==> config.mk <==
export PLATFORM = ihp-sg13g2
export DESIGN_NAME = branch_predictor
export DESIGN_NICKNAME = d
export VERILOG_FILES = /design/src/rtl/branch_predictor.sv
export SDC_FILE = /design/constraint.sdc
export NUM_CORES = 1
export LEC_CHECK = 0
export BUFFER_PORTS_ARGS = -buffer_cell sg13g2_buf_2
export CORE_ASPECT_RATIO = 0.7
export CORE_MARGIN = 25
export CORE_UTILIZATION = 61
export CTS_CLUSTER_SIZE = 7
export DETAILED_ROUTE_END_ITERATION = 16
export PLACE_DENSITY = 0.82
export SLEW_MARGIN = 20
export SYNTH_ARGS = -nofsm -noshare
export SYNTH_HDL_FRONTEND = slang
export SYNTH_SLANG_ARGS = --single-unit
==> constraint.sdc <==
create_clock -name clk -period 2.4 [get_ports clk]
set_clock_uncertainty 0.05 [all_clocks]
set_input_delay 0.24 -clock clk [delete_from_list [all_inputs] [get_ports clk]]
set_output_delay 0.24 -clock clk [all_outputs]
set_load 0.01 [all_outputs]
==> src/rtl/branch_predictor.sv <==
// -----------------------------------------------------------------------------
// branch_predictor
//
// Fetch-side branch prediction and execute-side branch resolution for NeoCore.
// A direct-mapped BTB holds {valid, tag, target, 2-bit counter} per index.
// Fetch looks up the BTB; execute resolves the branch condition, trains the
// BTB and raises a one-cycle redirect when the carried prediction was wrong.
//
// Ports:
//   clk, rst          single clock; synchronous active-high reset
//   f_valid, f_pc     fetch lookup request
//   p_valid, p_taken, p_target
//                     registered prediction (target is 0 unless taken)
//   r_valid, r_opcode, r_pc, r_next_pc, r_target,
//   r_operand_a, r_operand_b, r_v_flag, r_pred_taken, r_pred_target
//                     resolve request from execute
//   branch_taken      registered actual outcome
//   redirect, redirect_pc
//                     one-cycle mispredict pulse and the correct next PC
//   mispredict_count  saturating count of mispredicts
// -----------------------------------------------------------------------------
package neocore_pkg;
    typedef enum logic [3:0] {
        OP_NOP  = 4'd0,
        OP_ADD  = 4'd1,
        OP_SUB  = 4'd2,
        OP_AND  = 4'd3,
        OP_OR   = 4'd4,
        OP_XOR  = 4'd5,
        OP_LD   = 4'd6,
        OP_ST   = 4'd7,
        OP_B    = 4'd8,
        OP_JSR  = 4'd9,
        OP_BE   = 4'd10,
        OP_BNE  = 4'd11,
        OP_BLT  = 4'd12,
        OP_BGT  = 4'd13,
        OP_BRO  = 4'd14,
        OP_HALT = 4'd15
    } opcode_e;
endpackage

module branch_predictor
    import neocore_pkg::*;
#(
    parameter int ADDR_W      = 32,
    parameter int DATA_W      = 16,
    parameter int BTB_ENTRIES = 16,
    parameter bit SIGNED_CMP  = 1'b0
) (
    input  logic              clk,
    input  logic              rst,
    // fetch lookup
    input  logic              f_valid,
    input  logic [ADDR_W-1:0] f_pc,
    output logic              p_valid,
    output logic              p_taken,
    output logic [ADDR_W-1:0] p_target,
    // execute resolve
    input  logic              r_valid,
    input  opcode_e           r_opcode,
    input  logic [ADDR_W-1:0] r_pc,
    input  logic [ADDR_W-1:0] r_next_pc,
    input  logic [ADDR_W-1:0] r_target,
    input  logic [DATA_W-1:0] r_operand_a,
    input  logic [DATA_W-1:0] r_operand_b,
    input  logic              r_v_flag,
    input  logic              r_pred_taken,
    input  logic [ADDR_W-1:0] r_pred_target,
    output logic              branch_taken,
    output logic              redirect,
    output logic [ADDR_W-1:0] redirect_pc,
    output logic [15:0]       mispredict_count
);

    localparam int IDX_W = $clog2(BTB_ENTRIES);
    localparam int TAG_W = ADDR_W - IDX_W;

    // BTB storage
    logic [BTB_ENTRIES-1:0] btb_valid;
    logic [1:0]             btb_ctr    [BTB_ENTRIES];
    logic [TAG_W-1:0]       btb_tag    [BTB_ENTRIES];
    logic [ADDR_W-1:0]      btb_target [BTB_ENTRIES];

    // -------------------------------------------------------------------------
    // Fetch lookup. Reads the array combinationally and registers the result,
    // so a same-cycle resolve write is not visible until the next lookup.
    // -------------------------------------------------------------------------
    logic [IDX_W-1:0] f_idx;
    logic [TAG_W-1:0] f_tag;
    logic             f_hit;
    logic             f_predict;

    assign f_idx     = f_pc[IDX_W-1:0];
    assign f_tag     = f_pc[ADDR_W-1:IDX_W];
    assign f_hit     = btb_valid[f_idx] && (btb_tag[f_idx] == f_tag);
    assign f_predict = f_valid && f_hit && btb_ctr[f_idx][1];

    // NOTE: sequential state uses non-blocking (<=) so every register samples
    // pre-edge values, independent of the order the blocks are evaluated in.
    always_ff @(posedge clk) begin
        if (rst) begin
            p_valid  <= 1'b0;
            p_taken  <= 1'b0;
            p_target <= '0;
        end else begin
            p_valid  <= f_valid;
            p_taken  <= f_predict;
            p_target <= f_predict ? btb_target[f_idx] : '0;
        end
    end

    // -------------------------------------------------------------------------
    // Resolve: branch condition evaluation
    // -------------------------------------------------------------------------
    logic is_branch;
    logic actual;
    logic cmp_lt;
    logic cmp_gt;

    assign cmp_lt = SIGNED_CMP ? ($signed(r_operand_a) < $signed(r_operand_b))
                               : (r_operand_a < r_operand_b);
    assign cmp_gt = SIGNED_CMP ? ($signed(r_operand_a) > $signed(r_operand_b))
                               : (r_operand_a > r_operand_b);

    // NOTE: every output of a combinational block gets a default first, so no
    // path through the case leaves a variable unassigned and infers a latch.
    always_comb begin
        is_branch = 1'b1;
        actual    = 1'b0;
        case (r_opcode)
            OP_B, OP_JSR: actual = 1'b1;
            OP_BE:        actual = (r_operand_a == r_operand_b);
            OP_BNE:       actual = (r_operand_a != r_operand_b);
            OP_BLT:       actual = cmp_lt;
            OP_BGT:       actual = cmp_gt;
            OP_BRO:       actual = r_v_flag;
            default:      is_branch = 1'b0;
        endcase
    end

    // -------------------------------------------------------------------------
    // Resolve: BTB training and mispredict detection
    // -------------------------------------------------------------------------
    logic [IDX_W-1:0] r_idx;
    logic [TAG_W-1:0] r_tag;
    logic             r_hit;
    logic             resolve;
    logic             mispredict;
    logic             btb_we;
    logic [1:0]       ctr_cur;
    logic [1:0]       ctr_next;

    assign r_idx   = r_pc[IDX_W-1:0];
    assign r_tag   = r_pc[ADDR_W-1:IDX_W];
    assign r_hit   = btb_valid[r_idx] && (btb_tag[r_idx] == r_tag);
    assign ctr_cur = btb_ctr[r_idx];
    assign resolve = r_valid && is_branch;

    // Wrong direction, or right direction (taken) but to the wrong place.
    assign mispredict = (actual != r_pred_taken) ||
                        (actual && r_pred_taken && (r_pred_target != r_target));

    // A not-taken branch that misses the BTB leaves it untouched.
    assign btb_we = resolve && (actual || r_hit);

    always_comb begin
        ctr_next = ctr_cur;
        if (r_opcode == OP_B || r_opcode == OP_JSR) begin
            ctr_next = 2'b11;  // unconditional: always strongly taken
        end else if (actual) begin
            if (!r_hit)                ctr_next = 2'b10;  // fresh allocation
            else if (ctr_cur != 2'b11) ctr_next = ctr_cur + 2'd1;
        end else if (ctr_cur != 2'b00) begin
            ctr_next = ctr_cur - 2'd1;
        end
    end

    always_ff @(posedge clk) begin
        if (rst) begin
            btb_valid <= '0;
            for (int i = 0; i < BTB_ENTRIES; i++) begin
                btb_ctr[i] <= 2'b00;
            end
        end else if (btb_we) begin
            btb_valid[r_idx] <= 1'b1;
            btb_ctr[r_idx]   <= ctr_next;
        end
    end

    // NOTE: tag and target are deliberately not reset; a cleared valid bit
    // makes their contents irrelevant, so the wide arrays need no reset path.
    always_ff @(posedge clk) begin
        if (!rst && btb_we && actual) begin
            btb_tag[r_idx]    <= r_tag;
            btb_target[r_idx] <= r_target;
        end
    end

    // -------------------------------------------------------------------------
    // Registered resolve outputs
    // -------------------------------------------------------------------------
    always_ff @(posedge clk) begin
        if (rst) begin
            branch_taken     <= 1'b0;
            redirect         <= 1'b0;
            redirect_pc      <= '0;
            mispredict_count <= '0;
        end else begin
            branch_taken <= resolve && actual;
            redirect     <= resolve && mispredict;
            redirect_pc  <= (resolve && mispredict) ? (actual ? r_target : r_next_pc) : '0;
            if (resolve && mispredict && (mispredict_count != 16'hFFFF)) begin
                mispredict_count <= mispredict_count + 16'd1;
            end
        end
    end

endmodule

==> results of run 1 <==
## flip-flops by register name (all words and copies together) (netlist names), 16 cells and up
register and flops:
mispredict_count 16, btb_valid 16, p_target 32, btb_ctr 32
btb_tag 448, btb_target 512, redirect_pc 32
## worst max-delay path, cell delays in order
cell,delay (ps)
buf_4,90
buf_2,130
buf_4,160
buf_4,150
buf_1,120
mux2_1,140
nor3_2,50
nor4_2,210
o21ai_1,100
or4_1,160
a22oi_1,210
buf_8,140
buf_1,80
nand4_1,210
o21ai_1,200
buf_2,130
buf_1,110
mux2_1,110
## stage by stage
stage	std cells	cell area [um^2]	worst slack, ps	hold slack, ps	TNS, ps
2_1_floorplan	4967	112000	325	235	0
3_3_place_gp	5561	116000	-652	252	-46780
3_5_place_dp	5562	116000	-652	257	-74180
4_1_cts	5873	128000	12.6	4.54	0
5_1_grt	5872	128000	-34.4	5.36	-228
6_report	5872	128000	-96.0	62.1	-867
## layout make-up
| class | count | area [um^2] |
|---|---|---|
| Sequential cell | 1092 | 53500 |
| Multi-Input combinational cell | 2315 | 43400 |
| Fill cell | 6113 | 42300 |
| Timing Repair Buffer | 1132 | 13300 |
| Clock buffer | 209 | 9480 |
| Tie cell | 1092 | 7930 |
| Inverter | 32 | 174 |
## final timing paths
kind	to	slack, ps	cells past startpoint
min reg2reg	btb_target[15][16]	260	1
min	btb_target[7][0]	60	2
max reg2reg	btb_ctr[9][0]	-40	14
max	btb_ctr[9][0]	-100	18
## logic make-up (layout without fill, tap and decap cells)
logic type	after synthesis	after routing	share of synthesized area
AOI/OAI and AO/OA	178	178	0.0177
DFF	1092	1092	0.512
muxes	1503	1503	0.337
xor gates and xnor gates	94	94	0.0130
and+or+nand+nor	540	540	0.0465
other	1	1092	0.0000694
buffers and inverters	468	1373	0.0741
## per-layer routing
metal   track usage  up-vias  part of all wire
Metal1            -    18500                 -
Metal2        0.294    18100              0.48
Metal3        0.242     1000              0.49
Metal4      0.00322       26             0.031
Metal5     0.000156        -           0.00092
## power by group through the flow
| stage | clock (W) | combinational [W] | sequential (W) |
|---|---|---|---|
| finish | 0.0187 | 0.00336 | 0.0262 |
| global route | 0.0193 | 0.00355 | 0.0262 |
| CTS | 0.0186 | 0.00325 | 0.0262 |
| global placement | 0 | 0.00307 | 0.0263 |
| floorplan | 0 | 0.00234 | 0.0262 |
| detailed placement | 0 | 0.00312 | 0.0263 |
## timing repair
item	in CTS	in global routing
endpoints found under the setup margin	29	81
hold buffers	100	1
gates cloned	0	0
setup buffers	2	6
pin swaps	3	17
gates resized for setup	4	33
hold endpoints to repair	148	4
## layout by cell type, fill, tap and decap left out, types with 32 or more instances in the layout
| cell | synthesis | final |
|---|---|---|
| xnor2_1 | 53 | 53 |
| a21oi_1 | 85 | 84 |
| mux4_1 | 399 | 399 |
| tiehi | 1 | 1092 |
| nand2_1 | 131 | 131 |
| buf_1 | 189 | 390 |
| nand3_1 | 43 | 43 |
| buf_16 | 82 | 225 |
| buf_2 | 63 | 394 |
| buf_8 | 48 | 132 |
| buf_4 | 54 | 103 |
| xor2_1 | 41 | 41 |
| o21ai_1 | 34 | 34 |
| dlygate4sd3_1 | 0 | 93 |
| nand2b_1 | 82 | 82 |
| nand4_1 | 41 | 41 |
| nor2_1 | 70 | 70 |
| nor2b_1 | 73 | 73 |
| inv_1 | 32 | 32 |
| mux2_1 | 1104 | 1104 |
| dfrbpq_1 | 1092 | 1091 |
==> summary.md, run 1 <==
| Metric | Value |
|---|---|
| Final Util | `0.751` |
| Outcome | `complete, but fails checks` |
| Seq pwr share | `0.543` |
| Area growth syn-to-layout | `22.2%` |
| Top cell type by total area after synthesis | `dfrbpq_1` |
| Gr usage total | `0.134` |
| Crit. Startpoint | `r_pc[1]` |
| Max-fanout violation count | `1` |
| Worst Hold Class | `input port to flop` |
| Clock Latency Late Sink | `430 ps` |
| WL final | `233000 um` |
| Rows | `91` |
| Slew headroom | `0.830` |
| Max Freq | `401 MHz` |
| Most frequent cell after synthesis | `mux2_1` |
| Sw power | `0.00790 W` |
| I/O pin count | `286` |
| DR pass1 iterations | `5` |
| Clock share of power | `0.388` |
| Crit end category | `flop` |
| Worst setup SP type | `input port` |
| CTS clk-pin slew, worst paths | `20 ps` |
| Antenna-violating nets left | `0` |
| Top FF cell, synth | `dfrbpq_1` |
| Max Buffers Root-to-Sink | `4` |
| Number of max-cap violations | `0` |
| CP required | `2660 ps` |
| Comb pwr share | `0.070` |
| Largest net degree at the start of global routing | `17` |
| Congestion Overflow GR | `0` |
| Metal3 routed WL | `114000 um` |
| Core Area | `0.170 mm^2` |
| Top post-synthesis cells by area | `dfrbpq_1 51%, mux2_1 19%, mux4_1 15%, buf_16 3.6%, buf_1 1.3%` |
| Fin crit share | `1.04` |
| Mean Syn Cell Area | `27.0 um^2` |
| Worst Setup Path Type | `input port to flop` |
| CTS tree | `built` |
| WP data arrival | `2750 ps` |
| WL Metal4 | `7320 um` |
| Hold Crit Start | `r_target[0]` |
| CP max FO | `8` |
| Starting Density | `0.615` |
| Net count, final | `6072` |
| Final WS setup | `-96.0 ps` |
| Crit path time final | `2500 ps` |
| Average vias per placed instance | `6.41` |
| Layout cell share with drive strength beyond 1 | `0.150` |
| Detailed Route Iter0 Violations | `2301` |
| Pwr Total | `0.0482 W` |
| Number of unique standard cell types used by synthesis | `37` |
| First-pass GRT wire length | `334000 um` |
| Leak | `3760 nW` |
| Finish-stage setup viols | `16` |
| Vias in the first global route | `40100` |
| Final hold vios | `0` |
| Synth cell count leaders | `1104 x mux2_1, 1092 x dfrbpq_1, 399 x mux4_1, 189 x buf_1, 131 x nand2_1` |
| Power density cells | `378 mW/mm^2` |
| Final Max Tran Viols | `0` |
| Failing checks | `fanout limit, setup timing` |
| Cell area after synthesis | `0.105 mm^2` |
| Synthesis Warnings | `1` |
| Port Buffers | `285` |
| Metal2 wire length | `112000 um` |
| Maximum VDD drop | `7.59 mV` |
| DRC viols | `0` |
| Die W | `545 um` |
| Vias | `37600` |
| WL/cell | `39.7 um` |
| Unrepaired setup endpoints after global routing | `true` |
| Top-area cell type share of the netlist area | `0.512` |
| TritonCTS buffer count | `205` |
| Root Driver | `buf_16` |
| Slew at the pin with the worst max-slew slack | `427 ps` |
| Int Pwr | `0.0403 W` |
| Register area share after synthesis | `0.512` |
| Antenna violations before repair | `3` |
| HPWL after DPL | `173000 um` |
| CTS Sinks | `1092` |
| Cells after Synth | `3876` |
| Diode count | `0` |
| Flops & latches, synth | `1092` |
| R2R Path Start | `btb_tag[4][18]` |
| Die height | `396 um` |
| Full die area | `0.216 mm^2` |
| Total number of H-tree levels | `5` |
| Sw Ratio | `0.164` |
| # Taps | `0` |
| Placer Congestion | `0.547` |
No activity file was read; power rests on OpenSTA's default activity.
==> run 2: changes to the inputs <==
- CORE_ASPECT_RATIO: 0.7 -> 1.75
- PLACE_DENSITY: 0.82 -> unset
- PLACE_DENSITY_LB_ADDON: unset -> 0.08
==> run 2 against run 1 <==
Critical path type unchanged. Highest routed layer unchanged. Fmax up 6.7%. Sequential power barely moved. The flow finishes with violations (fanout limit). Core utilization up 0.16 points. Clock-buffer cell count did not move. Critical endpoint is now btb_ctr[10][0]. Critical path depth is 1 lower.
==> summary.md, run 2 (synthesis results as in run 1) <==
| Metric | Value |
|---|---|
| Worst Setup Path Type | `input port to flop` |
| Die W | `363 um (-33%)` |
| Total number of H-tree levels | `5 (unchanged)` |
| Maximum VDD drop | `9.08 mV (+20%)` |
| Pwr Total | `0.0480 W (-0.42%)` |
| Core Area | `0.170 mm^2 (about the same)` |
| Metal4 Usage GRT | `0.0101 (+0.00690)` |
| Layout cell share with drive strength beyond 1 | `0.155 (+0.00445)` |
| Vias in the first global route | `38600 (-3.6%)` |
| Max-fanout violation count | `1 (unchanged)` |
| CP required | `2650 ps (about the same)` |
| WL/cell | `38.9 um (-1.9%)` |
| Max Buffers Root-to-Sink | `4 (unchanged)` |
| CP max FO | `8 (unchanged)` |
| Largest register FFs | `512 (unchanged)` |
| Gr usage total | `0.134 (+0.000484)` |
| Seq pwr share | `0.545 (+0.002)` |
| Final Util | `0.753 (+0.00162)` |
| Antenna-violating nets left | `0 (unchanged)` |
| CTS clk-pin slew, worst paths | `20 ps (about the same)` |
| Slew headroom | `0.829 (about the same)` |
| Max Freq | `427 MHz (+6.7%)` |
| I/O pin count | `286 (unchanged)` |
| Finish-stage setup viols | `0 (-16)` |
| Final Max Tran Viols | `0 (unchanged)` |
| Int Pwr | `0.0403 W (about the same)` |
| Crit path buf inv count | `8 (-1)` |
| Congestion Overflow GR | `0 (unchanged)` |
| Power density cells | `375 mW/mm^2 (-0.65%)` |
| Worst setup SP type | `input port` |
| Commonest non-fill, non-tap cell in the layout | `mux2_1` |
| Port Buffers | `285 (unchanged)` |
| Sw power | `0.00770 W (-2.5%)` |
| CP peak stage delay | `260 ps (+50 ps)` |
| Clock share of power | `0.386 (-0.002)` |
| Metal2 Usage GRT | `0.358 (+0.0644)` |
| CTS tree | `built` |
| HPWL after DPL | `176000 um (+2.2%)` |
| Average vias per placed instance | `6.39 (-0.28%)` |
| WP data arrival | `2590 ps (-160 ps)` |
| Area growth syn-to-layout | `22.5%` |
| CP dominant cell by count | `buf_8` |
| Root Driver | `buf_16` |
| Crit path time final | `2340 ps (-156 ps)` |
| Comb pwr share | `0.069 (about the same)` |
| Unrepaired setup endpoints after global routing | `true` |
| Failing checks | `fanout limit` |
| DR pass1 iterations | `4 (-1)` |
| First-pass GRT wire length | `330000 um (-0.99%)` |
| Clock Latency Late Sink | `420 ps (about the same)` |
| Full die area | `0.217 mm^2 (+0.45%)` |
| Outcome | `complete, but fails checks` |
| Fin crit share | `0.975 (-0.0650)` |
| Detailed Route Iter0 Violations | `2546 (+11%)` |
| Rows | `144 (+58%)` |
| # Taps | `0 (unchanged)` |
| Largest net degree at the start of global routing | `17 (unchanged)` |
| WL final | `230000 um (-1.2%)` |
| Vias | `37800 (+0.37%)` |
| Net count, final | `6110 (+0.63%)` |
| Final hold vios | `0 (unchanged)` |
| Placer Congestion | `0.550 (+0.57%)` |
| Die height | `598 um (+51%)` |
| Slew at the pin with the worst max-slew slack | `428 ps (+0.393 ps)` |
| Sum of negative setup slack | `0 ps (+867 ps)` |
| Crit-path cells | `buf_4, buf_8, buf_8, buf_1, buf_1, mux4_1, mux2_2, xnor2_1, a221oi_1, nand3_1, a22oi_1, buf_8, nand4_1, buf_2, buf_4, a21oi_2, mux2_1` |
| Most frequent cells in the layout | `1101 x mux2_1, 1092 x tiehi, 1075 x dfrbpq_1` |
| Biggest register | `btb_target` |
| Critical path's top delay family | `buffers and inverters` |
| Antenna violations before repair | `1 (-2)` |
| Largest registers | `btb_target: 512 flops, btb_tag: 448 flops` |
| Number of max-cap violations | `0 (unchanged)` |
| Metal3 usage | `0.186 (-0.0559)` |
| Worst Hold Class | `input port to flop` |
| Most used routing layer | `Metal2` |
| Crit end category | `flop` |
| Slowest CP cell | `a22oi_1` |
| Sw Ratio | `0.160 (-0.00350)` |
| Diode count | `0 (unchanged)` |
| DRC viols | `0 (unchanged)` |
| Leak | `3690 nW (-1.9%)` |
| TritonCTS buffer count | `205 (unchanged)` |
| Starting Density | `0.615 (about the same)` |
| CTS Sinks | `1092 (unchanged)` |
run 2: final timing paths:
kind                         start                end  slack [ps]  cells after the start
setup reg to reg     btb_tag[5][6]     btb_ctr[10][0]         120                     13
setup / recovery           r_pc[1]     btb_ctr[10][0]          60                     17
hold / removal        r_target[11]  btb_target[9][11]          90                      2
hold reg to reg   btb_target[9][9]   btb_target[9][9]         260                      1
run 2: metal layers:
| metal | vias to the layer above | routed length [um] |
|---|---|---|
| Metal1 | 18700 | - |
| Metal2 | 18000 | 131000 |
| Metal3 | 1058 | 88500 |
| Metal4 | 10 | 10800 |
| Metal5 | - | 82 |
run 2: final cells by class:
| cell class | instances | area (um^2) |
|---|---|---|
| Fill cell | 6385 | 42000 |
| Clock buffer | 209 | 9480 |
| Inverter | 32 | 174 |
| Timing Repair Buffer | 1170 | 13600 |
| Tie cell | 1092 | 7930 |
| Sequential cell | 1092 | 53500 |
| Multi-Input combinational cell | 2315 | 43400 |
run 2: metrics by stage:
stage | hold slack, ps | worst slack, ps | instance area [um^2] | cells
floorplan | 235 | 325 | 112000 | 4967
global route | 15.1 | -9.83 | 128000 | 5910
CTS | 7.82 | 26.5 | 128000 | 5900
global placement | 258 | -564 | 117000 | 5593
detailed placement | 259 | -580 | 117000 | 5594
finish | 90.9 | 60.1 | 128000 | 5910
run 2: what timing repair did:
item / 4_1_cts / 5_1_grt
gates resized for setup: 3 / 36
hold endpoints to repair: 141 / 0
pin swaps: 3 / 18
setup endpoints to repair: 37 / 54
setup buffers: 0 / 12
hold buffers: 97 / 0
run 2: power by group through the flow:
stage | combinational (W) | clock, W | sequential (W)
final | 0.00332 | 0.0186 | 0.0262
after global routing | 0.00353 | 0.0192 | 0.0262
after CTS | 0.00325 | 0.0186 | 0.0262
after detailed placement | 0.00314 | 0 | 0.0263
after global placement | 0.00311 | 0 | 0.0263
after floorplan | 0.00234 | 0 | 0.0262
run 2: worst reg2reg max path, delay by kind of cell, from the launching register on:
family                 cells  stage delay, ps
AO/OA/AOI/OAI              3             510
XOR/XNOR                   1             130
buffers and inverters      4             500
flip-flops                 1             200
multiplexers               3             540
AND/OR/NAND/NOR            2             220
==> run 3: changes to the inputs <==
- CORE_UTILIZATION: 61 -> 55
- clock period: 2.4 -> 2.1 ns (I/O delays scaled with it)
==> run 3 against run 2 <==
Critical path type unchanged. Final cell count grew 3.0%. The flow finishes with violations (fanout limit, setup timing). Power grew 15%. Non-clock buffer count grew 176. Highest routed layer unchanged. Combinational power grew 18%. Setup slack lost 360 ps.
==> summary.md, run 3 (synthesis results as in run 1) <==
| Metric | Value |
|---|---|
| DR pass1 iterations | `5 (+1)` |
| Worst setup SP type | `input port` |
| WL/cell | `39.4 um (+1.1%)` |
| Metal3 usage | `0.175 (-0.0115)` |
| Rows | `152 (+5.6%)` |
| Largest register FFs | `512 (unchanged)` |
| Metal2 Usage GRT | `0.347 (-0.0117)` |
| # Taps | `0 (unchanged)` |
| Largest registers | `btb_target: 512 flops, btb_tag: 448 flops` |
| Congestion Overflow GR | `0 (unchanged)` |
| First-pass GRT wire length | `341000 um (+3.4%)` |
| Power density cells | `421 mW/mm^2 (+12%)` |
| Detailed Route Iter0 Violations | `2440 (-4.2%)` |
| CP max FO | `8 (unchanged)` |
| Fin area | `0.131 mm^2 (+2.3%)` |
| Finish-stage setup viols | `81 (+81)` |
| Slew headroom | `0.823 (-0.00622)` |
| Unrepaired setup endpoints after global routing | `true` |
| Cells on worst reg2reg path | `14 (+1)` |
| Failing checks | `fanout limit, setup timing` |
| Final hold vios | `0 (unchanged)` |
| Area of the multi-input gates | `0.0434 mm^2 (about the same)` |
| Final Max Tran Viols | `0 (unchanged)` |
| Die height | `627 um (+4.9%)` |
| CTS Sinks | `1092 (unchanged)` |
| CP required | `2340 ps (-310 ps)` |
| Net count, final | `6286 (+2.9%)` |
| Placed Area | `0.120 mm^2 (+2.7%)` |
| Slew at the pin with the worst max-slew slack | `443 ps (+15.6 ps)` |
| Largest net degree at the start of global routing | `17 (unchanged)` |
| DRC viols | `0 (unchanged)` |
| Worst Hold Class | `input port to flop` |
| Average vias per placed instance | `6.29 (-1.6%)` |
| I/O pin count | `286 (unchanged)` |
| HPWL after DPL | `187000 um (+6.1%)` |
| CTS tree | `built` |
| Max Freq | `416 MHz` |
| Int Pwr | `0.0462 W (+14%)` |
| Metal4 Usage GRT | `0.00839 (-0.00173)` |
| Crit end category | `flop` |
| Final WS setup | `-304 ps (-364 ps)` |
| Sw Ratio | `0.163 (+0.00256)` |
| Layout cell share with drive strength beyond 1 | `0.158 (+0.00309)` |
| Max Buffers Root-to-Sink | `4 (unchanged)` |
| Sw power | `0.00898 W (+17%)` |
| Clock share of power | `0.387 (about the same)` |
| Seq pwr share | `0.542 (-0.003)` |
| Crit path time final | `2400 ps` |
| Placer Congestion | `0.550 (unchanged)` |
| Hold path cells | `3 (+1)` |
| Final Util | `0.693 (-0.0596)` |
| Outcome | `complete, but fails checks` |
| # fillers | `7847 (+23%)` |
| Pre-CTS setup slack | `-1190 ps (-609 ps)` |
| Port Buffers | `285 (unchanged)` |
| Root Driver | `buf_16` |
| Full die area | `0.238 mm^2 (+9.7%)` |
| Worst Setup Path Type | `input port to flop` |
| Sequential cell area | `0.0535 mm^2 (about the same)` |
| Total number of H-tree levels | `5 (unchanged)` |
| Antenna-violating nets left | `0 (unchanged)` |
| Fin crit share | `1.14` |
| WP data arrival | `2640 ps (+50 ps)` |
| Number of max-cap violations | `0 (unchanged)` |
| Vias in the first global route | `39400 (+2.1%)` |
| Antenna violations before repair | `0 (-1)` |
| Vias | `38300 (+1.4%)` |
| Biggest register | `btb_target` |
| TritonCTS buffer count | `205 (unchanged)` |
| Most used routing layer | `Metal2` |
| Leak | `4720 nW (+28%)` |
| Diode count | `0 (unchanged)` |
| Gr usage total | `0.128 (-0.00610)` |
| Comb pwr share | `0.071 (+0.002)` |
| Max-fanout violation count | `1 (unchanged)` |
| Maximum VDD drop | `7.92 mV (-13%)` |
| Die W | `380 um (+4.6%)` |
| CTS clk-pin slew, worst paths | `20 ps (about the same)` |
| WL final | `240000 um (+4.1%)` |
| Area growth syn-to-layout | `25.2%` |
| Most frequent cells in the layout | `1103 x mux2_1, 1092 x tiehi, 1083 x dfrbpq_1` |
| Clock Latency Late Sink | `430 ps (about the same)` |
| Core Area | `0.189 mm^2 (+11%)` |
| Commonest non-fill, non-tap cell in the layout | `mux2_1` |
| Starting Density | `0.554 (-0.0613)` |
run 3: final cells by class:
| type | count | share of cell area |
|---|---|---|
| Tie cell | 1092 | 0.0605 |
| Sequential cell | 1092 | 0.409 |
| Timing Repair Buffer | 1346 | 0.126 |
| Clock buffer | 209 | 0.0724 |
| Inverter | 32 | 0.00133 |
| Multi-Input combinational cell | 2315 | 0.331 |
run 3: power by group through the flow:
stage               logic, W  registers [W]  clock network [W]
detailed placement   0.00375         0.0301                  0
floorplan            0.00267         0.0299                  0
global placement     0.00371         0.0301                  0
finish               0.00391         0.0299             0.0214
CTS                  0.00387         0.0299             0.0214
global route         0.00417         0.0299             0.0222
run 3: stage by stage:
step	power (W)	TNS, ps	cells	hold slack, ps
6_report	0.0551	-20050	6086	102
5_1_grt	0.0563	-28430	6086	2.09
4_1_cts	0.0551	-18230	6079	3.92
3_5_place_dp	0.0338	-365300	5786	259
3_3_place_gp	0.0338	-308540	5783	258
2_1_floorplan	0.0326	0	4967	235
run 3: layer usage:
metal   up-vias  wire length, um
Metal2    18300           138000
Metal5        -               64
Metal1    19000                -
Metal4        6            10100
Metal3      936            91000
run 3: worst max-delay path: stages:
cell     delay (ps)
buf_2            70
buf_16           90
buf_4           130
buf_8            90
buf_2           180
buf_1           140
mux4_1          240
mux4_1          200
xnor2_1          80
nand4_1         180
nor4_2          220
buf_2           120
nand4_1         250
buf_4           180
buf_16           90
buf_2            90
nor2_1           60
run 3: repair_timing:
item,4_1_cts,5_1_grt
setup buffers,11,5
gates resized for setup,29,6
pin swaps,21,14
hold endpoints to repair,133,7
endpoints found under the setup margin,141,88
gates cloned,0,0
hold buffers,74,3
run 3: final timing paths:
path | from | end | slack (ps)
min | r_pc[16] | btb_tag[13][12] | 100
min reg2reg | btb_target[9][31] | btb_target[9][31] | 260
max | f_pc[0] | p_target[20] | -300
max reg2reg | btb_tag[12][4] | p_target[20] | -230
